## config.mk

```make
export PLATFORM = asap7
export DESIGN_NAME = symbol_packer_flat
export DESIGN_NICKNAME = d
export VERILOG_FILES = /design/src/rtl/symbol_packer_if.sv /design/src/rtl/symbol_packer.sv /design/src/flat_wrapper.sv
export SDC_FILE = /design/constraint.sdc
export NUM_CORES = 1
export LEC_CHECK = 0
export BUFFER_PORTS_ARGS = -buffer_cell BUFx2_ASAP7_75t_R
export CORE_MARGIN = 1
export CORE_UTILIZATION = 40
export CORNER = BC
export CTS_CLUSTER_DIAMETER = 30
export DETAILED_ROUTE_END_ITERATION = 16
export PLACE_DENSITY = 0.66
export RECOVER_POWER = 50
export SYNTH_ARGS = -nofsm -noshare
export SYNTH_HDL_FRONTEND = slang
export SYNTH_SLANG_ARGS = --single-unit
export TNS_END_PERCENT = 5
```

## constraint.sdc

```tcl
# times in ps, capacitances in fF
create_clock -name clk -period 450 [get_ports clk]
set_input_delay 135 -clock clk [delete_from_list [all_inputs] [get_ports clk]]
set_output_delay 135 -clock clk [all_outputs]
set_load 5 [all_outputs]
```

## src/rtl/symbol_packer_if.sv

```systemverilog
// Serial-bit and packed-symbol bus of the symbol packer.
// slave: packer side; master: bit source / downstream consumer side.
interface symbol_packer_if #(
  parameter int BITS_WIDTH = 5,
  parameter int CNT_WIDTH  = 8
);
  logic                  bit_in;
  logic                  bit_valid;
  logic                  sync;
  logic [BITS_WIDTH-1:0] data;
  logic                  data_valid;
  logic                  data_ready;
  logic                  ovf;
  logic [CNT_WIDTH-1:0]  ovf_cnt;

  modport slave (
    input  bit_in, bit_valid, sync, data_ready,
    output data, data_valid, ovf, ovf_cnt
  );

  modport master (
    output bit_in, bit_valid, sync, data_ready,
    input  data, data_valid, ovf, ovf_cnt
  );
endinterface

```

## src/rtl/symbol_packer.sv

```systemverilog
// Packs serial bits LSB-first into BITS_WIDTH-bit symbols behind a one-entry output buffer.
// Optional macro SYMBOL_PACKER_OVF_CNT_EN builds the saturating dropped-symbol counter.
module symbol_packer #(
  parameter int BITS_WIDTH = 5,
  parameter int CNT_WIDTH  = 8
) (
  input  logic            clk,
  input  logic            rst,
  symbol_packer_if.slave  bus
);

  localparam int CW = (BITS_WIDTH > 1) ? $clog2(BITS_WIDTH) : 1;
  localparam logic [CW-1:0] LAST_CNT = CW'(BITS_WIDTH - 1);

  typedef enum logic [0:0] {
    ST_EMPTY = 1'b0,
    ST_FULL  = 1'b1
  } state_t;

  state_t                state_r;
  state_t                state_next_s;
  logic [CW-1:0]         bit_cnt_r;
  logic [BITS_WIDTH-1:0] shift_r;
  logic [BITS_WIDTH-1:0] data_r;
  logic                  ovf_r;

  logic [CW-1:0]         eff_cnt_s;
  logic [BITS_WIDTH-1:0] eff_shift_s;
  logic [BITS_WIDTH-1:0] new_sym_s;
  logic                  complete_s;
  logic                  load_s;
  logic                  drop_s;

  // Sync restarts the symbol, so a bit accepted alongside it lands at position 0.
  always_comb begin
    eff_cnt_s   = sync_sel_cnt(bus.sync, bit_cnt_r);
    eff_shift_s = bus.sync ? {BITS_WIDTH{1'b0}} : shift_r;
    new_sym_s   = eff_shift_s;
    for (int i = 0; i < BITS_WIDTH; i++) begin
      if (eff_cnt_s == CW'(i)) begin
        new_sym_s[i] = bus.bit_in;
      end else begin
        new_sym_s[i] = eff_shift_s[i];
      end
    end
    complete_s = bus.bit_valid && (eff_cnt_s == LAST_CNT);
  end

  function automatic logic [CW-1:0] sync_sel_cnt(input logic s, input logic [CW-1:0] c);
    return s ? {CW{1'b0}} : c;
  endfunction

  // Buffer state register.
  always_ff @(posedge clk or posedge rst) begin
    if (rst) begin
      state_r <= ST_EMPTY;
    end else begin
      state_r <= state_next_s;
    end
  end

  // Buffer next-state: a completion always leaves the buffer FULL.
  always_comb begin
    state_next_s = state_r;
    case (state_r)
      ST_EMPTY: begin
        if (complete_s) state_next_s = ST_FULL;
        else            state_next_s = ST_EMPTY;
      end
      ST_FULL: begin
        if (!complete_s && bus.data_ready) state_next_s = ST_EMPTY;
        else                               state_next_s = ST_FULL;
      end
      default: state_next_s = ST_EMPTY;
    endcase
  end

  // Buffer outputs: load when room exists (or is being freed), else drop.
  always_comb begin
    load_s = 1'b0;
    drop_s = 1'b0;
    case (state_r)
      ST_EMPTY: begin
        load_s = complete_s;
        drop_s = 1'b0;
      end
      ST_FULL: begin
        if (complete_s) begin
          load_s = bus.data_ready;
          drop_s = !bus.data_ready;
        end else begin
          load_s = 1'b0;
          drop_s = 1'b0;
        end
      end
      default: begin
        load_s = 1'b0;
        drop_s = 1'b0;
      end
    endcase
  end

  // Bit counter and partial-symbol shift register.
  always_ff @(posedge clk or posedge rst) begin
    if (rst) begin
      bit_cnt_r <= {CW{1'b0}};
      shift_r   <= {BITS_WIDTH{1'b0}};
    end else if (complete_s) begin
      bit_cnt_r <= {CW{1'b0}};
      shift_r   <= {BITS_WIDTH{1'b0}};
    end else if (bus.bit_valid) begin
      bit_cnt_r <= eff_cnt_s + CW'(1);
      shift_r   <= new_sym_s;
    end else if (bus.sync) begin
      bit_cnt_r <= {CW{1'b0}};
      shift_r   <= {BITS_WIDTH{1'b0}};
    end else begin
      bit_cnt_r <= bit_cnt_r;
      shift_r   <= shift_r;
    end
  end

  // Output data register and overflow pulse.
  always_ff @(posedge clk or posedge rst) begin
    if (rst) begin
      data_r <= {BITS_WIDTH{1'b0}};
      ovf_r  <= 1'b0;
    end else begin
      data_r <= load_s ? new_sym_s : data_r;
      ovf_r  <= drop_s;
    end
  end

`ifdef SYMBOL_PACKER_OVF_CNT_EN
  logic [CNT_WIDTH-1:0] ovf_cnt_r;

  // Saturating count of dropped symbols.
  always_ff @(posedge clk or posedge rst) begin
    if (rst) begin
      ovf_cnt_r <= {CNT_WIDTH{1'b0}};
    end else if (drop_s && (ovf_cnt_r != {CNT_WIDTH{1'b1}})) begin
      ovf_cnt_r <= ovf_cnt_r + CNT_WIDTH'(1);
    end else begin
      ovf_cnt_r <= ovf_cnt_r;
    end
  end

  assign bus.ovf_cnt = ovf_cnt_r;
`else
  assign bus.ovf_cnt = {CNT_WIDTH{1'b0}};
`endif

  assign bus.data       = data_r;
  assign bus.data_valid = (state_r == ST_FULL);
  assign bus.ovf        = ovf_r;

endmodule

```

## src/flat_wrapper.sv

```systemverilog
// flat-port wrapper written by rule: the top's interface ports become plain ports
module symbol_packer_flat 
#(
  parameter int BITS_WIDTH = 5,
  parameter int CNT_WIDTH  = 8
)
  (clk, rst, bus_bit_in, bus_bit_valid, bus_sync, bus_data_ready, bus_data, bus_data_valid, bus_ovf, bus_ovf_cnt);
  symbol_packer_if #(.BITS_WIDTH(BITS_WIDTH), .CNT_WIDTH(CNT_WIDTH)) bus_i ();
  input  logic clk;
  input  logic rst;
  input wire logic [$bits(bus_i.bit_in)-1:0] bus_bit_in;
  input wire logic [$bits(bus_i.bit_valid)-1:0] bus_bit_valid;
  input wire logic [$bits(bus_i.sync)-1:0] bus_sync;
  input wire logic [$bits(bus_i.data_ready)-1:0] bus_data_ready;
  output wire logic [$bits(bus_i.data)-1:0] bus_data;
  output wire logic [$bits(bus_i.data_valid)-1:0] bus_data_valid;
  output wire logic [$bits(bus_i.ovf)-1:0] bus_ovf;
  output wire logic [$bits(bus_i.ovf_cnt)-1:0] bus_ovf_cnt;
  assign bus_i.bit_in = bus_bit_in;
  assign bus_i.bit_valid = bus_bit_valid;
  assign bus_i.sync = bus_sync;
  assign bus_i.data_ready = bus_data_ready;
  assign bus_data = bus_i.data;
  assign bus_data_valid = bus_i.data_valid;
  assign bus_ovf = bus_i.ovf;
  assign bus_ovf_cnt = bus_i.ovf_cnt;
  symbol_packer #(.BITS_WIDTH(BITS_WIDTH), .CNT_WIDTH(CNT_WIDTH)) u_core (.clk(clk), .rst(rst), .bus(bus_i));
endmodule
```

# Word-level counts from Yosys, hierarchy flattened
# Index checks and enable logic that the tools add are counted.
# Widths: inputs -> output; s select.
[op_classes] add_sub_neg=1 eq_ne=4 mux=18 bitwise_logic=1 n_reduce_logical=5
[op_table] op="$mux 5" count=3
[op_table] op="$mux 1" count=9
[op_table] op="$mux 3" count=3
[op_table] op="$eq 3x2->1 const B" count=2
[op_table] op="$pmux 1 s2" count=3
[op_table] op="$add 3x1->3 const B" count=1
[op_table] op="$eq 3x1->1 const B" count=1
[op_table] op="$eq 3x3->1 const B" count=1
[op_table] op="$logic_not 3->1" count=1
[op_table] op="$logic_and 1x1->1" count=2
[op_table] op="$logic_not 1->1" count=2
[op_table] op="$not 1->1" count=1
[totals] register_bits=15 output_inout_bits=15 elab_cells=34

# Logic depth before layout (Yosys ltp)
# Gate-level depths: netlist (run 1).
[logic_depth] ltp_word=7 mapped_depth=5 depth_no_buf=4

# Worst setup path before layout (run 1)
# Ideal clock, no wire load.
[synth_path] path_kind="input port to flip-flop" from="input bus_sync" to="register u_core.data_r[0], in the netlist u_core.bus.data[0]" setup_ps=14.7 t_arrival_ps=232.1 required_ps=435.3 slack_ps=203.2 path_stages=5 path_buffers=1 path_cell_list="BUFx3 INVx2 AND5x2 AO21x1 OA21x2"
[synth_between] elab_chain_cells=5 elab_cells_between_ends=8 cone_classes="eq/ne: 1; mux: 5; reduce/logical: 2"
[synth_lines] element="start, declared" line="flat_wrapper.sv:13" rtl="input wire logic [$bits(bus_i.sync)-1:0] bus_sync;"
[synth_lines] element="$mux 3"
[synth_lines] element="$eq 3x3->1" line="symbol_packer.sv:46" rtl="complete_s = bus.bit_valid && (eff_cnt_s == LAST_CNT);"
[synth_lines] element="$logic_and 1x1->1" line="symbol_packer.sv:46"
[synth_lines] element="$mux 1" line="symbol_packer.sv:88" rtl="if (complete_s) begin"
[synth_lines] element="$pmux 1 s2" line="symbol_packer.sv:82" rtl="case (state_r)"
[synth_lines] element="end signal, assigned" line="symbol_packer.sv:126" rtl="data_r <= {BITS_WIDTH{1'b0}};"
[synth_lines] element="end signal, assigned" line="symbol_packer.sv:129" rtl="data_r <= load_s ? new_sym_s : data_r;"
[synth_lines] element="end, declared" line="symbol_packer.sv:24" rtl="logic [BITS_WIDTH-1:0] data_r;"
# Several ways; a longest one is shown, not always the timed one.
# A chain may end at the register's enable or synchronous reset.

# Worst setup path after layout (run 1)
[layout_path] from="register u_core.state_r, in the netlist u_core.bus.data_valid" to="output bus_data_valid"
[layout_rtl] element="start, declared" line="symbol_packer.sv:20" rtl="state_t state_r;"
[layout_rtl] element="start signal, assigned" line="symbol_packer.sv:58" rtl="state_r <= state_next_s;"
[layout_rtl] element="end, declared" line="flat_wrapper.sv:16" rtl="output wire logic [$bits(bus_i.data_valid)-1:0] bus_data_valid;"
# No word-level cell between the ends.

==> reports/summary.txt, run 1 <==
Status - complete, no violations
Post-synth ARST share - 100%
Synthesis Warnings - 1
Synthesized area per cell - 0.134 um2
Syn Std Cell Area - 12.6 um2
Clk slew on worst S/H paths - 19 ps
CP Max Fanout - 3
Most frequent cells in the layout - 15 x BUFx2, 14 x DFFASRHQNx1, 14 x TIEHIx1
Final design area excluding fillers - 14.8 um2
Slew of the pin with the lowest slew margin - 83.6 ps
Power share of the combinational group - 33.5%
Die area - 58.0 um2
First-pass DRT Iterations - 2
Internal - 0.0762 mW
Switching share of power - 36.8%
Total global-route track usage - 4.64%
Min Clock Period, post-route - 245 ps
Leak - 6.72 nW
Worst hold start - u_core.shift_r[3]
Dpl cell area - 14.4 um2
Post-CTS setup buffer count - 0
Placer Congestion - 0.495
P per Cell Area - 8140 nW/um2
F_max - 4.09 GHz
Die Y - 7.62 um
Crit path max-delay family - flip-flops
Floorplan row count - 20
N_diodes - 0
Final hold slack - 46.9 ps
Clk root buf - BUFx2
Critical Setup Path Class - register to primary output
Post-Synthesis Cells - 94
Seq/Total Area, Yosys - 42.0%
Final WS setup - 205 ps
Die width - 7.62 um
First-pass GRT wire length - 346 um
Vias in the first global route - 827
Reg-to-reg endpoint - u_core.bus.data[1]
Via count - 868
Worst EP arrival - 110 ps
Slowest CP cell - DFFASRHQNx1
DP HPWL - 167 um
Hold-critical path depth - 2
Slew headroom - 73.9%
Clock sinks - 14
Crit path depth - 2
Unrepaired setup endpoints after global routing - no
FF-to-FF Start - u_core.bit_cnt_r[2]
Worst Setup End Kind - primary output
Setup crit start kind - register
Core area - 30.0 um2
VDD IR max - 3650 uV
Cell variety after synth - 29
Final net count - 124
Post-DRT Antenna Nets - 0
Largest net degree at the start of global routing - 15
Hold Path End - u_core.shift_r[3]
Number of max-cap violations - 0
Grt ovf - 0
Clock share of power - 28.4%
Share of cells above drive strength 1 - 36.8%
Crit path required time - 315 ps
Fin. max-slew vios - 0
Reg2reg setup slack - 272 ps
Hold-fix buffers at CTS - 0
Initial core utilization - 42.0%
Iter 0 DRT Violations - 37
Final hold viol count - 0
Pre-CTS setup slack - 193 ps
Via/cell ratio - 5.53
CP peak stage delay - 49 ps
IO Port Bufs - 12
P_sw - 0.0443 mW
CTS tree - done
Clock Latency Late Sink - 31 ps
Critical Path, Cell by Cell - INVx1 -> BUFx2
Final core occ - 49.3%
Fin crit share - 54.4%
Final Skew - 1.87 ps
Hold WC Path Type - register to register
Total CTS buffers - 3
Post-CTS sizing - 0
Drt wl/cell - 1.33 um
CTS HTree Levels - 1
WL final - 209 um
Main synth FF type - DFFASRHQNx1
R2R cell count - 4
Power share of the sequential group - 38.1%
Most common cell after layout, fill and taps aside - BUFx2
Final setup viols - 0
Flops & latches, synth - 14
Buf/Inv on CP - 2
# IOs - 21
Residual DRC - 0
Setup TNS - 0 ps
Area grow syn2layout - 17.3%
Max clock buf depth - 2
-- synthesized netlist by cell type (all sizes together) (2+ instances only) --
| cell type | instances | area, um2 |
|---|---|---|
| AND3 | 5 | 0.437 |
| AND2 | 2 | 0.175 |
| NAND2 | 2 | 0.233 |
| AO32 | 2 | 0.233 |
| INV | 16 | 0.846 |
| DFFASRHQN | 14 | 5.31 |
| OA21 | 9 | 0.919 |
| OR4 | 3 | 0.350 |
| OR3 | 3 | 0.277 |
| BUF | 13 | 1.12 |
| NOR2 | 4 | 0.350 |
| OAI21 | 4 | 0.467 |
| OR2 | 2 | 0.175 |
| AO21 | 8 | 0.729 |
-- sequential cells by signal (all words and copies together), names as in the netlist --
name	count
u_core.bus.data	5
u_core.shift_r	4
u_core.bit_cnt_r	3
u_core.bus.data_valid	1
u_core.bus.ovf	1
-- worst register-to-register path: cells and delay by family (launching register included) --
family | cells | stage delay (ps)
DFF | 1 | 68
AOI/OAI and AO/OA | 2 | 34
buffers and inverters | 1 | 27
and+or+nand+nor | 1 | 37
-- cells by family (layout without fill, tap and decap cells) --
family | count (synthesis) | after routing | share of synthesized area, %
other | 2 | 22 | 0.693
AND/OR/NAND/NOR | 24 | 24 | 20.3
buffers and inverters | 29 | 32 | 15.6
flip-flops | 14 | 14 | 42.0
AO/OA/AOI/OAI | 25 | 25 | 21.4
-- cell type report --
cell class,count,area [um2]
Tap cell,40,1.17
Inverter,16,0.846
Tie cell,22,0.962
Fill cell,180,15.2
Timing Repair Buffer,12,0.875
Clock buffer,4,0.394
Sequential cell,14,5.31
Multi-Input combinational cell,49,5.26
-- metal layers --
| layer | GRT usage [%] | wire [um] | vias up |
|---|---|---|---|
| M3 | 8.90 | 102 | 53 |
| M5 | 2.96 | 13 | 0 |
| M2 | 9.26 | 72 | 469 |
| M1 | - | - | 325 |
| M6 | 0 | 0 | 0 |
| M4 | 1.84 | 21 | 21 |
| M7 | 0 | 0 | - |
-- through the flow --
stage | power [mW] | instances
after CTS | 0.121 | 157
final | 0.121 | 157
after detailed placement | 0.0874 | 153
after floorplan | 0.0824 | 114
after global routing | 0.125 | 157
after global placement | 0.0871 | 153
-- power groups by stage --
stage	clock network, mW	logic [mW]	registers, mW
after floorplan	0	0.0384	0.0440
after detailed placement	0	0.0405	0.0469
final	0.0342	0.0404	0.0459
after global routing	0.0363	0.0421	0.0462
after global placement	0	0.0402	0.0468
after CTS	0.0347	0.0406	0.0459
-- worst max path at each step --
stage,from,to
3_3_place_gp,bus_sync,u_core.bus.data[1]
3_5_place_dp,bus_sync,u_core.bus.data[0]
6_report,u_core.bus.data_valid,bus_data_valid
2_1_floorplan,bus_sync,u_core.bus.data[0]
4_1_cts,u_core.bus.data_valid,bus_data_valid
5_1_grt,u_core.bus.data_valid,bus_data_valid
No activity file was read; power rests on OpenSTA's default activity.
==> inputs of run 2 (changes only) <==
- PLACE_DENSITY: 0.66 -> 0.68
- clock period: 450 -> 210 ps (I/O delays scaled with it)
==> run 2 against run 1 <==
  * Count of clock-buffer cells in the layout is the same
  * Register-to-register slack lost 240 ps
  * Non-clock buffer count grew 1
  * Final area grew 0.49%
  * Critical endpoint is now u_core.bus.data[1]
  * Worst setup slack lost 170 ps
  * Clock skew grew 0.64 ps
  * Largest cell class unchanged
  * Core utilization grew 0.24 points
  * Sequential power grew 110%
==> reports/summary.txt, run 2 (synthesized netlist as in run 1, its figures left out) <==
Status - complete, no violations
F_max - 5.60 GHz
Number of max-cap violations - 0
Unrepaired setup endpoints after global routing - no
Most frequent cells in the layout - 16 x BUFx2, 14 x DFFASRHQNx1, 14 x TIEHIx1
Drt wl/cell - 1.30 um
Placer Congestion - 0.475
CTS tree - done
Core area - 30.0 um2
Sequential cell area - 5.31 um2
Setup crit start kind - register
Final std cells w/o fill - 158
Internal - 0.164 mW
Worst Setup End Kind - register
Max reg flops - 5
Iter 0 DRT Violations - 20
Area of the multi-input gates - 5.26 um2
Setup TNS - 0 ps
Clk slew on worst S/H paths - 20 ps
Clock Latency Late Sink - 32 ps
# IOs - 21
Critical Setup Path Class - register to register
Area grow syn2layout - 17.9%
VDD IR max - 6070 uV
Final hold viol count - 0
Final-layout fill cell count - 174
Vias in the first global route - 780
Total power - 0.260 mW
Die Y - 7.62 um
Floorplan row count - 20
P per Cell Area - 17500 nW/um2
Crit path max-delay family - flip-flops
Post-DRT Antenna Nets - 0
Final Skew - 2.51 ps
Total CTS buffers - 3
Power share of the sequential group - 37.5%
P_sw - 0.0962 mW
Fin. max-slew vios - 0
Slew of the pin with the lowest slew margin - 84.7 ps
Worst EP arrival - 198 ps
Leak - 6.79 nW
Via count - 839
Die width - 7.62 um
N_diodes - 0
Final net count - 125
Hold WC Path Type - register to register
Buf/Inv on CP - 1
Post-CTS setup buffer count - 0
Via/cell ratio - 5.31
Max clock buf depth - 2
Total global-route track usage - 4.46%
Most common cell after layout, fill and taps aside - BUFx2
Slowest CP cell - DFFASRHQNx1
First-pass GRT wire length - 335 um
Crit path required time - 229 ps
IO Port Bufs - 12
Min Clock Period, post-route - 179 ps
Clock share of power - 28.7%
CTS HTree Levels - 1
CP peak stage delay - 67 ps
Clock sinks - 14
Switching share of power - 37.0%
WL final - 205 um
Die area - 58.0 um2
First-pass DRT Iterations - 3
DP HPWL - 163 um
Fin crit share - 85.1%
Final setup viols - 0
Critical Path, Cell by Cell - INVx1 -> AND5x2 -> AO21x1 -> OA21x2
Grt ovf - 0
Hold-fix buffers at CTS - 0
Largest net degree at the start of global routing - 15
Post-CTS sizing - 0
Initial core utilization - 42.0%
CP Max Fanout - 9
Clk root buf - BUFx2
# placed instances - 154
Residual DRC - 0
Share of cells above drive strength 1 - 37.3%
Power share of the combinational group - 33.8%
Slew headroom - 73.5%
run 2: changes by cell type in the layout (fill, tap and decap cells not counted):
cell   before  now
BUFx2      15   16
run 2: worst reg2reg max path: cells and delay by family (launching register included):
| kind | cells | stage delay [ps] |
|---|---|---|
| and+or+nand+nor | 1 | 37 |
| buffers and inverters | 1 | 28 |
| AOI/OAI and AO/OA | 2 | 34 |
| DFF | 1 | 67 |
run 2: routing by layer:
layer	GRT usage (%)	routed length (um)	vias to the layer above	share of wire, %
M1	-	-	327	-
M2	9.63	79	448	39
M3	7.98	94	49	46
M4	1.98	18	15	8.8
M5	2.60	12	0	5.9
M6	0	0	0	0
M7	0	0	-	0
run 2: power by group through the flow:
stage / logic [mW] / clock network (mW) / registers (mW)
after global placement: 0.0876 / 0 / 0.0997
after CTS: 0.0883 / 0.0753 / 0.0977
after detailed placement: 0.0882 / 0 / 0.0998
after floorplan: 0.0822 / 0 / 0.0944
after global routing: 0.0911 / 0.0776 / 0.0983
final: 0.0877 / 0.0746 / 0.0975
run 2: worst paths after layout:
check / cells past startpoint / slack (ps) / startpoint / to
worst max-delay path: 4 / 31 / u_core.bit_cnt_r[2] / u_core.bus.data[1]
worst max register to register: 4 / 31 / u_core.bit_cnt_r[2] / u_core.bus.data[1]
min in group asynchronous: 2 / 47 / rst / u_core.bus.ovf
max in group asynchronous: 2 / 148 / rst / u_core.bus.data[3]
worst min register to register: 2 / 46 / u_core.shift_r[3] / u_core.shift_r[3]
worst min-delay path: 2 / 46 / u_core.shift_r[3] / u_core.shift_r[3]
run 2: layout make-up:
cell class                      count  share of cell area (%)
Multi-Input combinational cell     49                    35.4
Tie cell                           22                    6.46
Tap cell                           40                    7.84
Clock buffer                        4                    2.64
Inverter                           16                    5.68
Timing Repair Buffer               13                    6.37
Sequential cell                    14                    35.7
run 2: metrics by stage:
step	worst slack [ps]	cell area [um2]	utilization (%)	hold slack [ps]
3_3_place_gp	26.9	14.5	48.3	46.4
2_1_floorplan	35.2	13.5	-	44.2
6_report	31.3	14.9	49.6	45.8
5_1_grt	27.3	14.9	49.6	47.4
3_5_place_dp	25.0	14.5	48.3	45.6
4_1_cts	31.9	14.9	49.6	46.0
==> inputs of run 3 (changes only) <==
- ABC_AREA: unset -> 1
- BUFFER_PORTS_ARGS: -buffer_cell BUFx2_ASAP7_75t_R -> unset
- DONT_BUFFER_PORTS: unset -> 1
- GPL_TIMING_DRIVEN: unset -> 0
- PLACE_DENSITY: 0.68 -> 0.62
==> run 3 against run 2 <==
  * Core utilization is 1.5 points lower
  * Via count is 9.2% higher
  * Flip-flop and latch count is 1 higher
  * Fmax is 2.5% higher
  * Combinational power is 1% higher
  * Clock power is 20% lower
  * Worst hold slack worse by 7.9 ps
  * Routed wire length is 8.3% higher
  * Final area is 15% higher
  * Critical path type unchanged
  * Largest cell class is now multi-input gates
  * Largest power group unchanged
  * Highest routed layer unchanged
==> reports/summary.txt, run 3 <==
Status - complete, no violations
First-pass DRT Iterations - 1
Via count - 916
Sequential cell area - 5.69 um2
CTS HTree Levels - 1
Final hold slack - 37.9 ps
DP HPWL - 183 um
Final setup viols - 0
Top-area cell type share of the netlist area - 38.9%
Placer Congestion - 0.492
Fin. max-slew vios - 0
Hold WC Path Type - input port to asynchronous set/reset pin
Total CTS buffers - 3
Most instantiated cells after synthesis - 21 x INVx1, 16 x OAI21x1, 15 x DFFASRHQNx1
# IOs - 21
R2R cell count - 6
Main synth FF type - DFFASRHQNx1
VDD IR max - 3020 uV
Number of max-cap violations - 0
Final Skew - 1.87 ps
Crit path max-delay family - simple AND/OR/NAND/NOR gates
Pre-CTS setup slack - 20.6 ps
Buf/Inv on CP - 2
Die Y - 8.04 um
Clk root buf - BUFx2
Fin crit share - 83.1%
Hold-fix buffers at CTS - 0
Residual DRC - 0
Seq/Total Area, Yosys - 38.9%
M4 wire length - 13 um
Clock Latency Late Sink - 31 ps
Core area - 35.6 um2
Final net count - 146
Slew headroom - 70.4%
Wl on M2 - 92 um
Flops & latches, synth - 15
WL final - 222 um
Crit path depth - 6
Area of the multi-input gates - 6.84 um2
Initial core utilization - 41.0%
Total global-route track usage - 4.63%
Final hold viol count - 0
Post-Synthesis Cells - 114
Synthesis Warnings - 1
Total power - 0.243 mW
Post-synth ARST share - 100%
Critical Path, Cell by Cell - INVx1 -> NAND2x2 -> NOR2x2 -> NOR2x1 -> INVx2 -> OAI21x1
Clk slew on worst S/H paths - 20 ps
Grt ovf - 0
Power share of the sequential group - 38.7%
Clock share of power - 24.6%
Final-layout fill cell count - 210
Largest cells by area after synthesis - DFFASRHQNx1 39%, OAI21x1 13%, NOR2x1 6.6%
Die area - 64.7 um2
First-pass GRT wire length - 383 um
P per Cell Area - 14200 nW/um2
CP peak stage delay - 59 ps
Share of cells above drive strength 1 - 22.3%
Vias in the first global route - 867
Largest net degree at the start of global routing - 16
Most frequent cells in the layout - 21 x INVx1, 16 x OAI21x1, 15 x DFFASRHQNx1, 15 x TIEHIx1, 14 x BUFx2
Critical Setup Path Class - register to register
Post-synth top area cell - DFFASRHQNx1
Drt wl/cell - 1.21 um
Leak - 8.12 nW
Max clock buf depth - 2
Count leader, synth - INVx1
M3 wirelength from detailed routing - 104 um
P_sw - 0.104 mW
Setup TNS - 0 ps
Internal - 0.139 mW
Worst EP arrival - 193 ps
Power share of the combinational group - 36.7%
Final WS setup - 35.6 ps
Die width - 8.04 um
CTS tree - done
Post-CTS setup buffer count - 0
Post-CTS sizing - 0
N_diodes - 0
Slowest CP cell - DFFASRHQNx1
Worst Setup End Kind - register
CP Max Fanout - 5
Final core occ - 48.0%
Clock sinks - 15
Crit path required time - 229 ps
Cell variety after synth - 22
Area grow syn2layout - 17.1%
IO Port Bufs - 0
Unrepaired setup endpoints after global routing - no
Post-DRT Antenna Nets - 0
Floorplan row count - 22
Setup crit start kind - register
Synthesized area per cell - 0.128 um2
Min Clock Period, post-route - 174 ps
Slew of the pin with the lowest slew margin - 94.6 ps
Iter 0 DRT Violations - 0
Via/cell ratio - 5.01
F_max - 5.73 GHz
Most common cell after layout, fill and taps aside - INVx1
Syn Std Cell Area - 14.6 um2
Switching share of power - 42.7%
## run 3: cell types whose count changed after synthesis, moves of 3 or more
cell     previous run  this run
AND3x1              5         1
AO21x1              6         3
AOI21x1             0         4
INVx1              13        21
NAND2x1             1        10
NOR2x1              4        11
OA21x2              9         1
OAI21x1             4        16
OR4x2               3         0
## run 3: kinds of logic after synthesis
logic type / count (synthesis) / share of synthesized area (%)
AOI/OAI and AO/OA: 24 / 18.5
other: 2 / 0.599
DFF: 15 / 38.9
and+or+nand+nor: 39 / 28.3
buffers and inverters: 34 / 13.7
## run 3: worst paths after layout
| kind | startpoint | end | slack (ps) |
|---|---|---|---|
| min in group clk | bus_data_ready | u_core.bus.data_valid | 51 |
| max | u_core.bit_cnt_r[2] | u_core.shift_r[3] | 36 |
| min reg2reg | u_core.shift_r[4] | u_core.shift_r[4] | 54 |
| max in group asynchronous | rst | u_core.bit_cnt_r[2] | 156 |
| min | rst | u_core.shift_r[4] | 38 |
| max reg2reg | u_core.bit_cnt_r[2] | u_core.shift_r[3] | 36 |
## run 3: cell type report
class | count | share of cell area (%)
plain buffers | 12 | 5.97
clock buffers | 4 | 1.71
inverters | 22 | 5.71
multi-input cells | 63 | 40.0
flip-flops and latches | 15 | 33.2
well taps | 44 | 7.50
tie cells | 23 | 5.88
## run 3: power groups by stage
| stage | clock, mW | sequential (mW) | combinational (mW) |
|---|---|---|---|
| after floorplan | 0 | 0.0957 | 0.0840 |
| after global placement | 0 | 0.0961 | 0.0888 |
| after detailed placement | 0 | 0.0962 | 0.0897 |
| after CTS | 0.0609 | 0.0939 | 0.0898 |
| after global routing | 0.0641 | 0.0942 | 0.0937 |
| final | 0.0598 | 0.0939 | 0.0890 |
## run 3: through the flow
stage	std cells	instance area, um2
2_1_floorplan	135	15.5
3_3_place_gp	179	16.8
3_5_place_dp	179	16.8
4_1_cts	183	17.1
5_1_grt	183	17.1
6_report	183	17.1
## run 3: layer usage
layer	up-vias	part of all wire, %	track usage (%)
M6	0	0	0
M4	14	5.9	1.64
M7	-	0	0
M2	505	41	9.98
M5	0	5.0	2.25
M3	35	47	8.94
M1	362	-	-
